**config.mk**
```make
export PLATFORM = ihp-sg13g2
export DESIGN_NAME = mem_access_stage
export DESIGN_NICKNAME = d
export VERILOG_FILES = /design/src/rtl/mem_access_stage.sv
export SDC_FILE = /design/constraint.sdc
export NUM_CORES = 1
export LEC_CHECK = 0
export BUFFER_PORTS_ARGS = -buffer_cell sg13g2_buf_2
export CAP_MARGIN = 20
export CORE_ASPECT_RATIO = 0.7
export CORE_MARGIN = 22
export CORE_UTILIZATION = 50
export DETAILED_ROUTE_END_ITERATION = 8
export PLACE_DENSITY = 0.88
export SYNTH_ARGS = -nofsm -noshare
export SYNTH_HDL_FRONTEND = slang
export SYNTH_SLANG_ARGS = --single-unit
```
**constraint.sdc**
```tcl
create_clock -name clk -period 2.3 [get_ports clk]
set_input_delay 0.345 -clock clk [delete_from_list [all_inputs] [get_ports clk]]
set_output_delay 0.345 -clock clk [all_outputs]
set_load 0.01 [all_outputs]
```
**src/rtl/mem_access_stage.sv**
```systemverilog
// MEM pipeline stage: performs data-memory loads/stores over a req/ack handshake,
// stalls upstream while an access is outstanding and produces the MEM_WB register.
module mem_access_stage #(
    parameter int TIMEOUT_CYCLES = 255,
    parameter int TIMEOUT_WIDTH  = 8
) (
    input  logic        clk,
    input  logic        rst,
    input  logic        EX_MEM_valid,
    input  logic [4:0]  EX_MEM_rd,
    input  logic        EX_MEM_regwrite,
    input  logic        EX_MEM_memread,
    input  logic        EX_MEM_memwrite,
    input  logic [2:0]  EX_MEM_funct3,
    input  logic [31:0] EX_MEM_ALU_result,
    input  logic [31:0] EX_MEM_rs2_data,
    output logic        dmem_req,
    output logic        dmem_we,
    output logic [31:0] dmem_addr,
    output logic [31:0] dmem_wdata,
    output logic [3:0]  dmem_wstrb,
    input  logic        dmem_ack,
    input  logic [31:0] dmem_rdata,
    output logic        MEM_stall,
    output logic        MEM_WB_valid,
    output logic [4:0]  MEM_WB_rd,
    output logic [31:0] MEM_WB_result,
    output logic        MEM_WB_regwrite,
    output logic        MEM_misaligned,
    output logic        MEM_bus_error,
    output logic        dbg_state_o
);

    // Handshake: dmem_req is high for the whole BUSY state with addr/we/wdata/wstrb
    // stable (EX_MEM is frozen by MEM_stall); the single cycle with dmem_ack=1
    // completes the access. dmem_ack outside BUSY is ignored.
    typedef enum logic {
        S_IDLE = 1'b0,
        S_BUSY = 1'b1
    } state_t;

    localparam logic                     TIMEOUT_EN   = (TIMEOUT_CYCLES != 0);
    localparam logic [TIMEOUT_WIDTH-1:0] TIMEOUT_LAST = TIMEOUT_WIDTH'(TIMEOUT_CYCLES - 1);
    localparam logic [TIMEOUT_WIDTH-1:0] CNT_ONE      = TIMEOUT_WIDTH'(1);

    state_t                   state_q, state_d;
    logic [TIMEOUT_WIDTH-1:0] cnt_q, cnt_d;
    logic                     wb_valid_q, wb_valid_d;
    logic [4:0]               wb_rd_q, wb_rd_d;
    logic [31:0]              wb_result_q, wb_result_d;
    logic                     wb_regwrite_q, wb_regwrite_d;
    logic                     misaligned_q, misaligned_d;
    logic                     bus_error_q, bus_error_d;

    logic        is_load, is_store, mem_op, misaligned, wb_we;
    logic [1:0]  byte_off, size;
    logic [31:0] lane, load_data;
    logic        stall;

    assign is_load  = EX_MEM_memread;
    assign is_store = ~EX_MEM_memread & EX_MEM_memwrite;
    assign mem_op   = EX_MEM_valid & (EX_MEM_memread | EX_MEM_memwrite);
    assign byte_off = EX_MEM_ALU_result[1:0];
    assign size     = EX_MEM_funct3[1:0];
    assign wb_we    = EX_MEM_regwrite & (EX_MEM_rd != 5'd0) & ~is_store;

    always_comb begin
        misaligned = 1'b0;
        case (EX_MEM_funct3)
            3'b011, 3'b110, 3'b111: misaligned = 1'b1;
            3'b001, 3'b101:         misaligned = byte_off[0];
            3'b010:                 misaligned = (byte_off != 2'b00);
            default:                misaligned = 1'b0;
        endcase
    end

    // Right-align the addressed lane, then extend according to funct3.
    assign lane = dmem_rdata >> {byte_off, 3'b000};

    always_comb begin
        load_data = dmem_rdata;
        case (EX_MEM_funct3)
            3'b000:  load_data = {{24{lane[7]}}, lane[7:0]};
            3'b001:  load_data = {{16{lane[15]}}, lane[15:0]};
            3'b100:  load_data = {24'd0, lane[7:0]};
            3'b101:  load_data = {16'd0, lane[15:0]};
            default: load_data = dmem_rdata;
        endcase
    end

    always_comb begin
        state_d       = state_q;
        cnt_d         = cnt_q;
        wb_valid_d    = 1'b0;
        wb_rd_d       = wb_rd_q;
        wb_result_d   = wb_result_q;
        wb_regwrite_d = 1'b0;
        misaligned_d  = 1'b0;
        bus_error_d   = 1'b0;
        stall         = 1'b0;
        unique case (state_q)
            S_IDLE: begin
                if (mem_op) begin
                    if (misaligned) begin
                        misaligned_d = 1'b1;
                    end else begin
                        stall   = 1'b1;
                        state_d = S_BUSY;
                        cnt_d   = '0;
                    end
                end else if (EX_MEM_valid) begin
                    wb_valid_d    = 1'b1;
                    wb_rd_d       = EX_MEM_rd;
                    wb_result_d   = EX_MEM_ALU_result;
                    wb_regwrite_d = wb_we;
                end
            end
            S_BUSY: begin
                if (dmem_ack) begin
                    wb_valid_d    = 1'b1;
                    wb_rd_d       = EX_MEM_rd;
                    wb_result_d   = is_load ? load_data : EX_MEM_ALU_result;
                    wb_regwrite_d = wb_we;
                    state_d       = S_IDLE;
                    cnt_d         = '0;
                end else if (TIMEOUT_EN && (cnt_q == TIMEOUT_LAST)) begin
                    bus_error_d = 1'b1;
                    state_d     = S_IDLE;
                    cnt_d       = '0;
                end else begin
                    stall = 1'b1;
                    cnt_d = cnt_q + CNT_ONE;
                end
            end
            default: state_d = S_IDLE;
        endcase
    end

    always_ff @(posedge clk or posedge rst) begin
        if (rst) begin
            state_q       <= S_IDLE;
            cnt_q         <= '0;
            wb_valid_q    <= 1'b0;
            wb_rd_q       <= 5'd0;
            wb_result_q   <= 32'd0;
            wb_regwrite_q <= 1'b0;
            misaligned_q  <= 1'b0;
            bus_error_q   <= 1'b0;
        end else begin
            state_q       <= state_d;
            cnt_q         <= cnt_d;
            wb_valid_q    <= wb_valid_d;
            wb_rd_q       <= wb_rd_d;
            wb_result_q   <= wb_result_d;
            wb_regwrite_q <= wb_regwrite_d;
            misaligned_q  <= misaligned_d;
            bus_error_q   <= bus_error_d;
        end
    end

    // Request is a pure function of state so an asynchronous reset drops it at once.
    assign dmem_req  = (state_q == S_BUSY);
    assign dmem_we   = dmem_req & is_store;
    assign dmem_addr = {EX_MEM_ALU_result[31:2], 2'b00};

    always_comb begin
        dmem_wstrb = 4'b0000;
        dmem_wdata = EX_MEM_rs2_data;
        case (size)
            2'b00:   dmem_wdata = {4{EX_MEM_rs2_data[7:0]}};
            2'b01:   dmem_wdata = {2{EX_MEM_rs2_data[15:0]}};
            default: dmem_wdata = EX_MEM_rs2_data;
        endcase
        if (dmem_we) begin
            case (size)
                2'b00:   dmem_wstrb = 4'b0001 << byte_off;
                2'b01:   dmem_wstrb = 4'b0011 << byte_off;
                default: dmem_wstrb = 4'b1111;
            endcase
        end
    end

    assign MEM_stall       = stall;
    assign MEM_WB_valid    = wb_valid_q;
    assign MEM_WB_rd       = wb_rd_q;
    assign MEM_WB_result   = wb_result_q;
    assign MEM_WB_regwrite = wb_regwrite_q;
    assign MEM_misaligned  = misaligned_q;
    assign MEM_bus_error   = bus_error_q;
    assign dbg_state_o     = (state_q == S_BUSY);

endmodule

```
==> results.md, run 1 <==
- Most frequent cells after synthesis: o21ai_1 (71), buf_1 (62), a21oi_1 (52)
- Top Ports: 224
- Chip Height: 138 um
- Htree depth: 3
- Switching power: 0.652 mW
- Total CTS buffers: 9
- Tcrit/Tclk final: 73.3%
- Core area: 12100 um2
- Endpoint, Worst Hold: MEM_WB_regwrite
- RSZ-0062 raised after global routing: false
- Initial Util: 51.6%
- Share of cells above drive strength 1: 35.8%
- Kind of critical path: reg2reg
- Hold Path Class: in2reg
- Yosys top cell by area: dfrbpq_1
- Simple-Gate Fraction of Synth Area: 16.0%
- Count leader, synth: o21ai_1
- Slew Viols, Final: 0
- DR vias: 3974
- # clock sinks: 50
- Pre-antenna DRT Iters: 5
- Final non-filler cell total: 656
- DR DRC count: 0
- Pleak: 292 nW
- Cts hold-fix bufs: 0
- CP Capture Type: register
- Via-per-instance ratio: 6.06
- Final WL: 21000 um
- Final ANT Viol Nets: 0
- First-pass GRT wire length: 29800 um
- R2R depth: 9
- Post-synth cell types: 34
- Design Area, Final: 8140 um2
- Max-fanout violation count: 0
- Die area: 24400 um2
- Crit-path max FO: 8
- CTS tree: built
- Least-Margin Pin Slew: 0.415 ns
- Post-CTS Setup Inserts: 0
- Final setup fails: 0
- Clk buf depth: 2
- Drt wl/cell: 32.0 um
- Area of placed instances: 7980 um2
- # placed instances: 641
- Syn. warnings: 1
- Slew HR: 83.5%
- Hold path startpoint: EX_MEM_regwrite
- Post-synthesis mux area share: 7.84%
- Register area share after synthesis: 39.2%
- Main combinational cell family by area after synthesis: compound AO/OA/AOI/OAI gates
- Initial antenna violation count: 0
- Power per cell area: 311 nW/um2
- Post-CTS sizing: 0
- Post-Synthesis Cells: 447
- Worst R2R End: MEM_WB_result[21]
- Post-layout net count: 763
- Max cap viols: 0
- Hold Path Stages: 3
- Final hold slack: 0.258 ns
- Syn Area/Cell: 14.0 um2
- First DRT Iteration DRCs: 289
- Peak VDD IR: 0.00983 V
- Flop pwr share: 58.9%
- Row count: 24
- #FFs+latches synth: 50
- FF-to-FF setup slack: 0.62 ns
- Reg clk slew, reported paths: 0.05 ns
- Status: finished, final reports clean
- Clk root buf: buf_4
- Post-synth top flop: dfrbpq_1
- Cell Area, Synth: 6250 um2
- HPWL after detailed placement: 18100 um
- Post-layout util: 67.3%
- Skew final: 0.0101 ns
- Setup_tns: 0 ns
- Clk network pwr share: 14.4%
- Top cell type's share of synthesized area: 39.2%
- Total gr overflow: 0
- Largest net degree at the start of global routing: 9
- Arrival @ worst endpoint: 1.79 ns
- Top cells by area, synth: dfrbpq_1 (39%), o21ai_1 (10%), mux2_1 (7.8%)
- Compound-Gate Fraction of Synth Area: 24.6%
- Area growth from synthesis to layout: 30.3%
- Worst EP required: 2.41 ns
- I/O Buffers: 221
- Worst r2r src: dbg_state_o
- Number of global-route vias before repair: 3897
- Die width: 178 um
- Fin crit period: 1.68 ns
- Maximum clock frequency: 594 MHz
- Switch share: 25.8%
- RePlAce Congestion: 0.609
- Diodes inserted: 0
- Logic gate share of total power: 26.7%
- Worst-Skew Late Latency: 0.25 ns
- Tot GR Track Use: 11.1%
- CP startpoint kind: register
- # Taps: 0
- Hold Fails Final Rpt: 0
- XOR/XNOR Fraction of Synth Area: 0.697%
- Internal: 1.88 mW
## layout make-up
type	instances	area, um2
Fill cell	662	3960
Multi-Input combinational cell	301	3070
Sequential cell	50	2450
Timing Repair Buffer	264	2320
Inverter	24	132
Clock buffer	9	131
Clock inverter	6	32.7
Tie cell	2	14.5
## metrics by stage
| step | setup slack (ns) | total power, mW |
|---|---|---|
| 5_1_grt | 0.494 | 2.64 |
| 6_report | 0.615 | 2.53 |
| 3_5_place_dp | 0.502 | 2.18 |
| 2_1_floorplan | 0.873 | 1.81 |
| 4_1_cts | 0.639 | 2.53 |
| 3_3_place_gp | 0.614 | 2.15 |
## state kept, by name, summed over array words and instances (netlist names)
register         count
MEM_WB_regwrite      1
cnt_q                8
MEM_WB_valid         1
MEM_misaligned       1
MEM_WB_rd            5
MEM_WB_result       32
MEM_bus_error        1
dbg_state_o          1
## layer usage
metal / vias to the layer above / routed length (um) / GRT usage (%)
Metal1: 1971 / - / -
Metal2: 1828 / 10900 / 28.8
Metal3: 172 / 9150 / 16.9
Metal4: 3 / 876 / 0
Metal5: - / 6 / 0
## layout by cell type (no fill, tap or decap), types with 6 or more instances in the layout
| cell type | instances |
|---|---|
| a22oi_1 | 21 |
| buf_1 | 43 |
| a21oi_1 | 52 |
| mux2_1 | 27 |
| inv_1 | 29 |
| a21o_1 | 6 |
| o21ai_1 | 71 |
| a221oi_1 | 7 |
| nor2b_1 | 11 |
| and2_1 | 19 |
| buf_4 | 9 |
| dfrbpq_1 | 50 |
| nor2_1 | 13 |
| buf_2 | 221 |
| nand2_1 | 38 |
## cells by family after synthesis
group,after synthesis
and+or+nand+nor,113
xor gates and xnor gates,3
muxes,27
other,1
AOI/OAI and AO/OA,158
DFF,50
buffers and inverters,95
## how the worst max path moves through the flow
| stage | to | startpoint | slack [ns] |
|---|---|---|---|
| CTS | MEM_WB_result[21] | dbg_state_o | 0.64 |
| detailed placement | MEM_WB_result[22] | EX_MEM_ALU_result[1] | 0.50 |
| global route | MEM_WB_result[21] | dbg_state_o | 0.49 |
| finish | MEM_WB_result[21] | dbg_state_o | 0.62 |
| floorplan | MEM_WB_rd[0] | rst | 0.87 |
| global placement | MEM_WB_result[16] | EX_MEM_ALU_result[1] | 0.61 |
## power groups by stage
stage	combinational, mW	clock, mW	sequential, mW
2_1_floorplan	0.283	0	1.53
3_3_place_gp	0.648	0	1.50
3_5_place_dp	0.674	0	1.50
4_1_cts	0.675	0.366	1.49
5_1_grt	0.733	0.401	1.50
6_report	0.676	0.364	1.49
## critical path, cell delays in order (launching register included)
cell	delay, ns
dfrbpq_1	0.21
buf_1	0.16
nand2b_1	0.10
nor2_1	0.03
a21oi_1	0.27
buf_1	0.22
buf_1	0.19
buf_1	0.21
nand2_1	0.10
o21ai_1	0.05
Note: power is estimated with default switching activity, not from simulation.
==> run 2: changes to the inputs <==
- ABC_AREA: default -> 1
- CORE_UTILIZATION: 50 -> 49
- PLACE_DENSITY: 0.88 -> 0.83
- clock period: 2.3 -> 1.6 ns (I/O delays scaled with it)
==> run 2 against run 1 <==
Compared with the run above:
- register-to-register slack lost 0.31 ns
- non-clock buffer count grew 14
- synthesized cell count grew 25%
- synthesized area grew 14%
- largest power group unchanged
- critical endpoint is now MEM_stall
- sequential power grew 45%
- worst setup slack lost 0.35 ns
- core utilization shrank 3.6 points
- global-route usage shrank 0.88 points
- power grew 56%
- sequential share of layout area shrank 2.9 points
- final cell count grew 18%
- highest routed layer is now Metal4
- clock skew shrank 0.0076 ns
==> results.md, run 2 <==
- Share of cells above drive strength 1: 37.6% (+1.8 points)
- Main combinational cell family by area after synthesis: simple AND/OR/NAND/NOR gates
- Worst EP required: 1.36 ns (-1.05 ns)
- First-pass GRT wire length: 31700 um (+6.3%)
- Pre-CTS setup slack: 0.115 ns (-0.387 ns)
- Max-fanout violation count: 0 (unchanged)
- Max reg flops: 32 (unchanged)
- Htree depth: 3 (unchanged)
- Core area: 14200 um2 (+17%)
- Peak VDD IR: 0.00791 V (-20%)
- Hold Path Class: in2reg
- Via-per-instance ratio: 5.67 (-6.3%)
- Slew HR: 88.7% (+5.2 points)
- Crit path max-delay cell type: a22oi_1
- Hold Path Stages: 3 (unchanged)
- Internal: 2.96 mW (+58%)
- Least-Margin Pin Slew: 0.284 ns (-0.130 ns)
- Diodes inserted: 0 (unchanged)
- Count leader, synth: nand2_1
- Switch share: 25.0% (-0.80 points)
- Overall Power: 3.95 mW (+56%)
- Hold Fails Final Rpt: 0 (unchanged)
- Post-CTS sizing: 0 (unchanged)
- Worst r2r src: dbg_state_o
- # clock sinks: 50 (unchanged)
- Tcrit/Tclk final: 83.5%
- Initial antenna violation count: 0 (unchanged)
- Post-synth cell types: 30 (-12%)
- Total CTS buffers: 9 (unchanged)
- Worst Slack Setup Final: 0.264 ns (-0.351 ns)
- CP endpoint: MEM_stall
- Yosys top cell by area: dfrbpq_1
- Syn Area/Cell: 12.8 um2 (-8.7%)
- XOR/XNOR Fraction of Synth Area: 1.02% (+0.32 points)
- HPWL after detailed placement: 18800 um (+3.9%)
- Die area: 27300 um2 (+12%)
- Flop pwr share: 54.6% (-4.3 points)
- Post-synthesis mux area share: 3.30% (-4.5 points)
- CP Capture Type: output pin
- Top Ports: 224 (unchanged)
- RSZ-0062 raised after global routing: false
- Worst path cell trace: buf_2 -> inv_1 -> nand2_2 -> inv_2 -> a22oi_1 -> nand2b_1 -> o21ai_1 -> buf_2
- Crit-path max FO: 8 (unchanged)
- # Taps: 0 (unchanged)
- Syn. warnings: 1 (unchanged)
- Kind of critical path: in2out
- DR vias: 4409 (+11%)
- Worst-Skew Late Latency: 0.17 ns (-0.08 ns)
- Most frequent cells after synthesis: nand2_1 (113), o21ai_1 (68), nand3_1 (60)
- FF-to-FF setup slack: 0.31 ns (-0.31 ns)
- Final WL: 21700 um (+3.3%)
- Setup_tns: 0 ns (unchanged)
- First DRT Iteration DRCs: 311 (+7.6%)
- Filler Cells Inserted: 787 (+19%)
- Top cells by area, synth: dfrbpq_1 (34%), nand2_1 (11%), o21ai_1 (8.6%)
- Worst R2R End: MEM_WB_result[2]
- Initial Util: 50.5% (-1.1 points)
- Top cell type's share of synthesized area: 34.3% (-4.9 points)
- Max incr delay on CP: 0.14 ns (-0.13 ns)
- Clk root buf: buf_8
- Cts hold-fix bufs: 0 (unchanged)
- Post-Synthesis Cells: 560 (+25%)
- Drt wl/cell: 27.9 um (-13%)
- Worst setup path start: EX_MEM_funct3[1]
- Die width: 188 um (+6.0%)
- DR DRC count: 0 (unchanged)
- Area growth from synthesis to layout: 26.1%
- Skew final: 0.00255 ns (-0.00758 ns)
- Post-synth top flop: dfrbpq_1
- Commonest cells after routing, fill and taps aside: buf_2 (228), nand2_1 (113), o21ai_1 (68)
- Post-layout net count: 884 (+16%)
- Row count: 26 (+8.3%)
- Final setup fails: 0 (unchanged)
- CP startpoint kind: input port
- Largest net degree at the start of global routing: 9 (unchanged)
- CTS tree: built
- Final ANT Viol Nets: 0 (unchanged)
- Tot GR Track Use: 10.2% (-0.88 points)
- R2R depth: 8 (-1)
- Commonest non-fill, non-tap cell in the layout: buf_2
- Chip Height: 145 um (+5.5%)
- Post-CTS Setup Inserts: 0 (unchanged)
- Total gr overflow: 0 (unchanged)
- Clk network pwr share: 18.8% (+4.4 points)
- Status: finished, final reports clean
- #FFs+latches synth: 50 (unchanged)
- Fin crit period: 1.34 ns
- Logic gate share of total power: 26.5% (-0.2 points)
- RePlAce Congestion: 0.610 (+0.25%)
- Switching power: 0.986 mW (+51%)
- Most common cell on crit path: buf_2
- Final hold slack: 0.249 ns (-0.00838 ns)
- Compound-Gate Fraction of Synth Area: 14.2% (-10 points)
- Power per cell area: 438 nW/um2 (+41%)
- Maximum clock frequency: 749 MHz
- Max cap viols: 0 (unchanged)
- Number of global-route vias before repair: 4495 (+15%)
- I/O Buffers: 221 (unchanged)
- Cell Area, Synth: 7150 um2 (+14%)
- Pre-antenna DRT Iters: 4 (-1)
- Simple-Gate Fraction of Synth Area: 32.1% (+16 points)
- Reg clk slew, reported paths: 0.03 ns (-0.02 ns)
- Register area share after synthesis: 34.3% (-4.9 points)
- Pleak: 371 nW (+27%)
- Final non-filler cell total: 777 (+18%)
- Clk buf depth: 2 (unchanged)
- # placed instances: 762 (+19%)
- Slew Viols, Final: 0 (unchanged)
- Arrival @ worst endpoint: 1.10 ns (-0.69 ns)
==> run 2: cell types whose count changed after synthesis, moves of 19 or more <==
cell,before,now
and2_1,19,0
nand2_2,0,25
nand3_1,5,60
nand2_1,38,113
nand2b_2,0,19
==> run 2: layer usage <==
layer	global-route usage, %	wire length, um	up-vias
Metal5	0	0	-
Metal1	-	-	2237
Metal2	24.6	10900	2034
Metal3	17.1	9980	138
Metal4	0.0979	783	0
==> run 2: worst max-delay path: cells and delay by family <==
kind | cells | cell delay, ns
buf+inv | 4 | 0.40
compound gates | 2 | 0.28
simple gates | 2 | 0.18
==> run 2: layout make-up <==
cell class,instances,area (um2),area share [%]
multi-input cells,388,3620,40.1
flip-flops and latches,50,2450,27.2
repair buffers,278,2430,27.0
inverters,44,259,2.88
clock buffers,9,212,2.35
clock inverters,6,32.7,0.362
tie cells,2,14.5,0.161
==> run 2: stage by stage <==
stage / cell area, um2 / util [%]
floorplan: 7160 / -
global placement: 8770 / 62.0
detailed placement: 8770 / 62.0
CTS: 9020 / 63.7
global route: 9020 / 63.7
finish: 9020 / 63.7
==> run 2: worst min-delay path by stage <==
| stage | slack, ns | from | endpoint |
|---|---|---|---|
| floorplan | 0.27 | cnt_q[2] | cnt_q[2] |
| global placement | 0.28 | MEM_WB_result[7] | MEM_WB_result[7] |
| detailed placement | 0.28 | MEM_WB_result[30] | MEM_WB_result[30] |
| CTS | 0.23 | EX_MEM_regwrite | MEM_WB_regwrite |
| global route | 0.24 | EX_MEM_regwrite | MEM_WB_regwrite |
| finish | 0.25 | EX_MEM_regwrite | MEM_WB_regwrite |
==> run 2: kinds of logic (layout without fill, tap and decap cells) <==
logic type             Yosys count  in the layout
AND/OR/NAND/NOR                260            260
AO/OA/AOI/OAI                  110            110
XOR/XNOR                         5              5
flip-flops                      50             50
multiplexers                    13             13
buffers and inverters          121            337
other                            1              2
==> run 2: power by group through the flow <==
stage	registers (mW)	clock network (mW)	logic, mW
2_1_floorplan	2.21	0	0.501
3_3_place_gp	2.16	0	1.03
3_5_place_dp	2.17	0	1.06
4_1_cts	2.16	0.756	1.06
5_1_grt	2.18	0.791	1.15
6_report	2.16	0.743	1.05
==> run 3: changes to the inputs <==
- clock period: 1.6 -> 1.3 ns (I/O delays scaled with it)
==> run 3 against run 2 <==
Compared with the run above:
- sequential share of layout area is 0.46 points lower
- non-clock buffer count is 12 higher
- register-to-register slack got worse by 0.23 ns
- final cell count grew 1.5%
- first-iteration DRC count decreased by 0.32%
- power is 24% higher
- clock skew about the same
- critical path depth unchanged
- global-route usage about the same
- die area did not move
- hold slack got worse by 0.053 ns
- largest cell class unchanged
- via count increased by 0.32%
==> results.md, run 3 (same netlist as run 2, synthesis figures left out) <==
- RSZ-0062 raised after global routing: true
- Tot GR Track Use: 10.2% (+0.018 points)
- Sequential standard cell area: 2450 um2 (unchanged)
- Commonest non-fill, non-tap cell in the layout: buf_2
- DR DRC count: 0 (unchanged)
- Area growth from synthesis to layout: 28.3%
- Pleak: 366 nW (-1.2%)
- Worst-Skew Late Latency: 0.17 ns (about the same)
- Worst Slack Setup Final: 0.0731 ns (-0.191 ns)
- Slew Viols, Final: 0 (unchanged)
- HPWL after detailed placement: 18900 um (+0.11%)
- Switch share: 25.0% (about the same)
- Clk buf depth: 2 (unchanged)
- Worst r2r src: dbg_state_o
- Logic gate share of total power: 26.9% (+0.4 points)
- Largest net degree at the start of global routing: 9 (unchanged)
- Clk root buf: buf_8
- CTS tree: built
- Core area: 14200 um2 (unchanged)
- CP Capture Type: output pin
- Die width: 188 um (unchanged)
- Endpoint, Worst Hold: MEM_WB_regwrite
- Max reg flops: 32 (unchanged)
- Final hold slack: 0.196 ns (-0.0529 ns)
- Max-fanout violation count: 0 (unchanged)
- # clock sinks: 50 (unchanged)
- Total CTS buffers: 9 (unchanged)
- # placed instances: 773 (+1.4%)
- Hold Fails Final Rpt: 0 (unchanged)
- Area of placed instances: 8920 um2 (+1.7%)
- Pre-CTS setup slack: -0.0412 ns (-0.156 ns)
- Status: finished, final reports clean
- Die area: 27300 um2 (unchanged)
- Max incr delay on CP: 0.17 ns (+0.03 ns)
- Commonest cells after routing, fill and taps aside: buf_2 (230), nand2_1 (113), o21ai_1 (68)
- Area of the multi-input gates: 3620 um2 (unchanged)
- Internal: 3.67 mW (+24%)
- Flop pwr share: 54.2% (-0.4 points)
- Initial Util: 50.5% (unchanged)
- Worst setup path start: EX_MEM_ALU_result[0]
- GR Util Metal2: 24.9% (+0.31 points)
- Power per cell area: 533 nW/um2 (+22%)
- Top Family by Delay on Critical Path: buffers and inverters
- R2R depth: 8 (unchanged)
- Number of global-route vias before repair: 4520 (+0.56%)
- Fin crit period: 1.23 ns
- Final setup fails: 0 (unchanged)
- Worst EP required: 1.11 ns (-0.25 ns)
- First-pass GRT wire length: 31600 um (-0.34%)
- Post-layout util: 64.8% (+1.1 points)
- RePlAce Congestion: 0.610 (about the same)
- Worst path cell trace: buf_2 -> inv_4 -> buf_2 -> nand3_1 -> a22oi_1 -> nand2b_1 -> o21ai_1 -> buf_2
- # Taps: 0 (unchanged)
- Final WL: 21800 um (+0.41%)
- Least-Margin Pin Slew: 0.333 ns (+0.0485 ns)
- Pre-antenna DRT Iters: 4 (unchanged)
- Critical Path Stages: 8 (unchanged)
- Peak VDD IR: 0.0127 V (+61%)
- Reg clk slew, reported paths: 0.03 ns (about the same)
- Chip Height: 145 um (unchanged)
- Total gr overflow: 0 (unchanged)
- Skew final: 0.00244 ns (-0.000115 ns)
- Max cap viols: 0 (unchanged)
- CP startpoint kind: input port
- Crit path max-delay cell type: a22oi_1
- Slew HR: 86.7% (-1.9 points)
- Clk network pwr share: 18.8% (about the same)
- Busiest grt layer: Metal2
- Critical path buffers and inverters: 4 (unchanged)
- Most common cell on crit path: buf_2
- Share of cells above drive strength 1: 38.0% (+0.44 points)
- Tcrit/Tclk final: 94.4%
- Post-layout net count: 896 (+1.4%)
- Via-per-instance ratio: 5.61 (-1.2%)
- DR vias: 4423 (+0.32%)
- Drt wl/cell: 27.6 um (-1.1%)
- Crit-path max FO: 6 (-2)
- Maximum clock frequency: 815 MHz
- Kind of critical path: in2out
- Switching power: 1.22 mW (+24%)
- Worst R2R End: MEM_WB_result[21]
- Final non-filler cell total: 789 (+1.5%)
- Metal4 Use GR: 0.343% (+0.24 points)
- Hold Path Stages: 3 (unchanged)
- Row count: 26 (unchanged)
- First DRT Iteration DRCs: 310 (-0.32%)
- Hold path startpoint: EX_MEM_regwrite
- Diodes inserted: 0 (unchanged)
- I/O Buffers: 221 (unchanged)
- Top Ports: 224 (unchanged)
- Initial antenna violation count: 0 (unchanged)
- Htree depth: 3 (unchanged)
- Design Area, Final: 9180 um2 (+1.7%)
- Final ANT Viol Nets: 0 (unchanged)
- Filler Cells Inserted: 781 (-0.76%)
- Hold Path Class: in2reg
- Metal3 Track Usage GR: 16.7% (-0.36 points)
- Arrival @ worst endpoint: 1.03 ns (-0.07 ns)
- FF-to-FF setup slack: 0.08 ns (-0.23 ns)
-- run 3: power groups by stage --
stage               clock network, mW  registers, mW  logic [mW]
CTS                             0.934           2.65        1.33
global placement                    0           2.66        1.29
global route                    0.988           2.67        1.44
detailed placement                  0           2.66        1.33
finish                          0.921           2.65        1.32
floorplan                           0           2.71       0.616
-- run 3: layout make-up --
| type | instances | area share (%) |
|---|---|---|
| clock buffer | 9 | 2.31 |
| clock inverter | 6 | 0.356 |
| inverter | 44 | 2.85 |
| multi-input combinational | 388 | 39.5 |
| sequential | 50 | 26.7 |
| tie | 2 | 0.158 |
| timing repair buffer | 290 | 28.2 |
-- run 3: timing repair --
| item | 4_1_cts | 5_1_grt |
|---|---|---|
| setup endpoints to repair | 0 | 3 |
| resized for setup | 0 | 2 |
| hold buffers | 0 | 0 |
| setup buffers | 0 | 1 |
-- run 3: stage by stage --
stage	setup TNS [ns]	power, mW
floorplan	0	3.33
global placement	0	3.95
detailed placement	-0.211	3.99
CTS	0	4.92
global route	-0.00704	5.10
finish	0	4.89
-- run 3: per-layer routing --
metal   part of all wire [%]  wire length, um
Metal5                     0                0
Metal2                    51            11000
Metal4                   3.5              762
Metal3                    46             9950
-- run 3: worst max path at each step --
stage / end
global placement: MEM_WB_result[18]
finish: MEM_stall
detailed placement: MEM_WB_result[19]
global route: MEM_stall
floorplan: MEM_WB_rd[0]
CTS: MEM_stall
-- run 3: worst min-delay path, cell delays in order --
cell	delay, ns
buf_2	0.06
o21ai_1	0.05
nor3_1	0.04
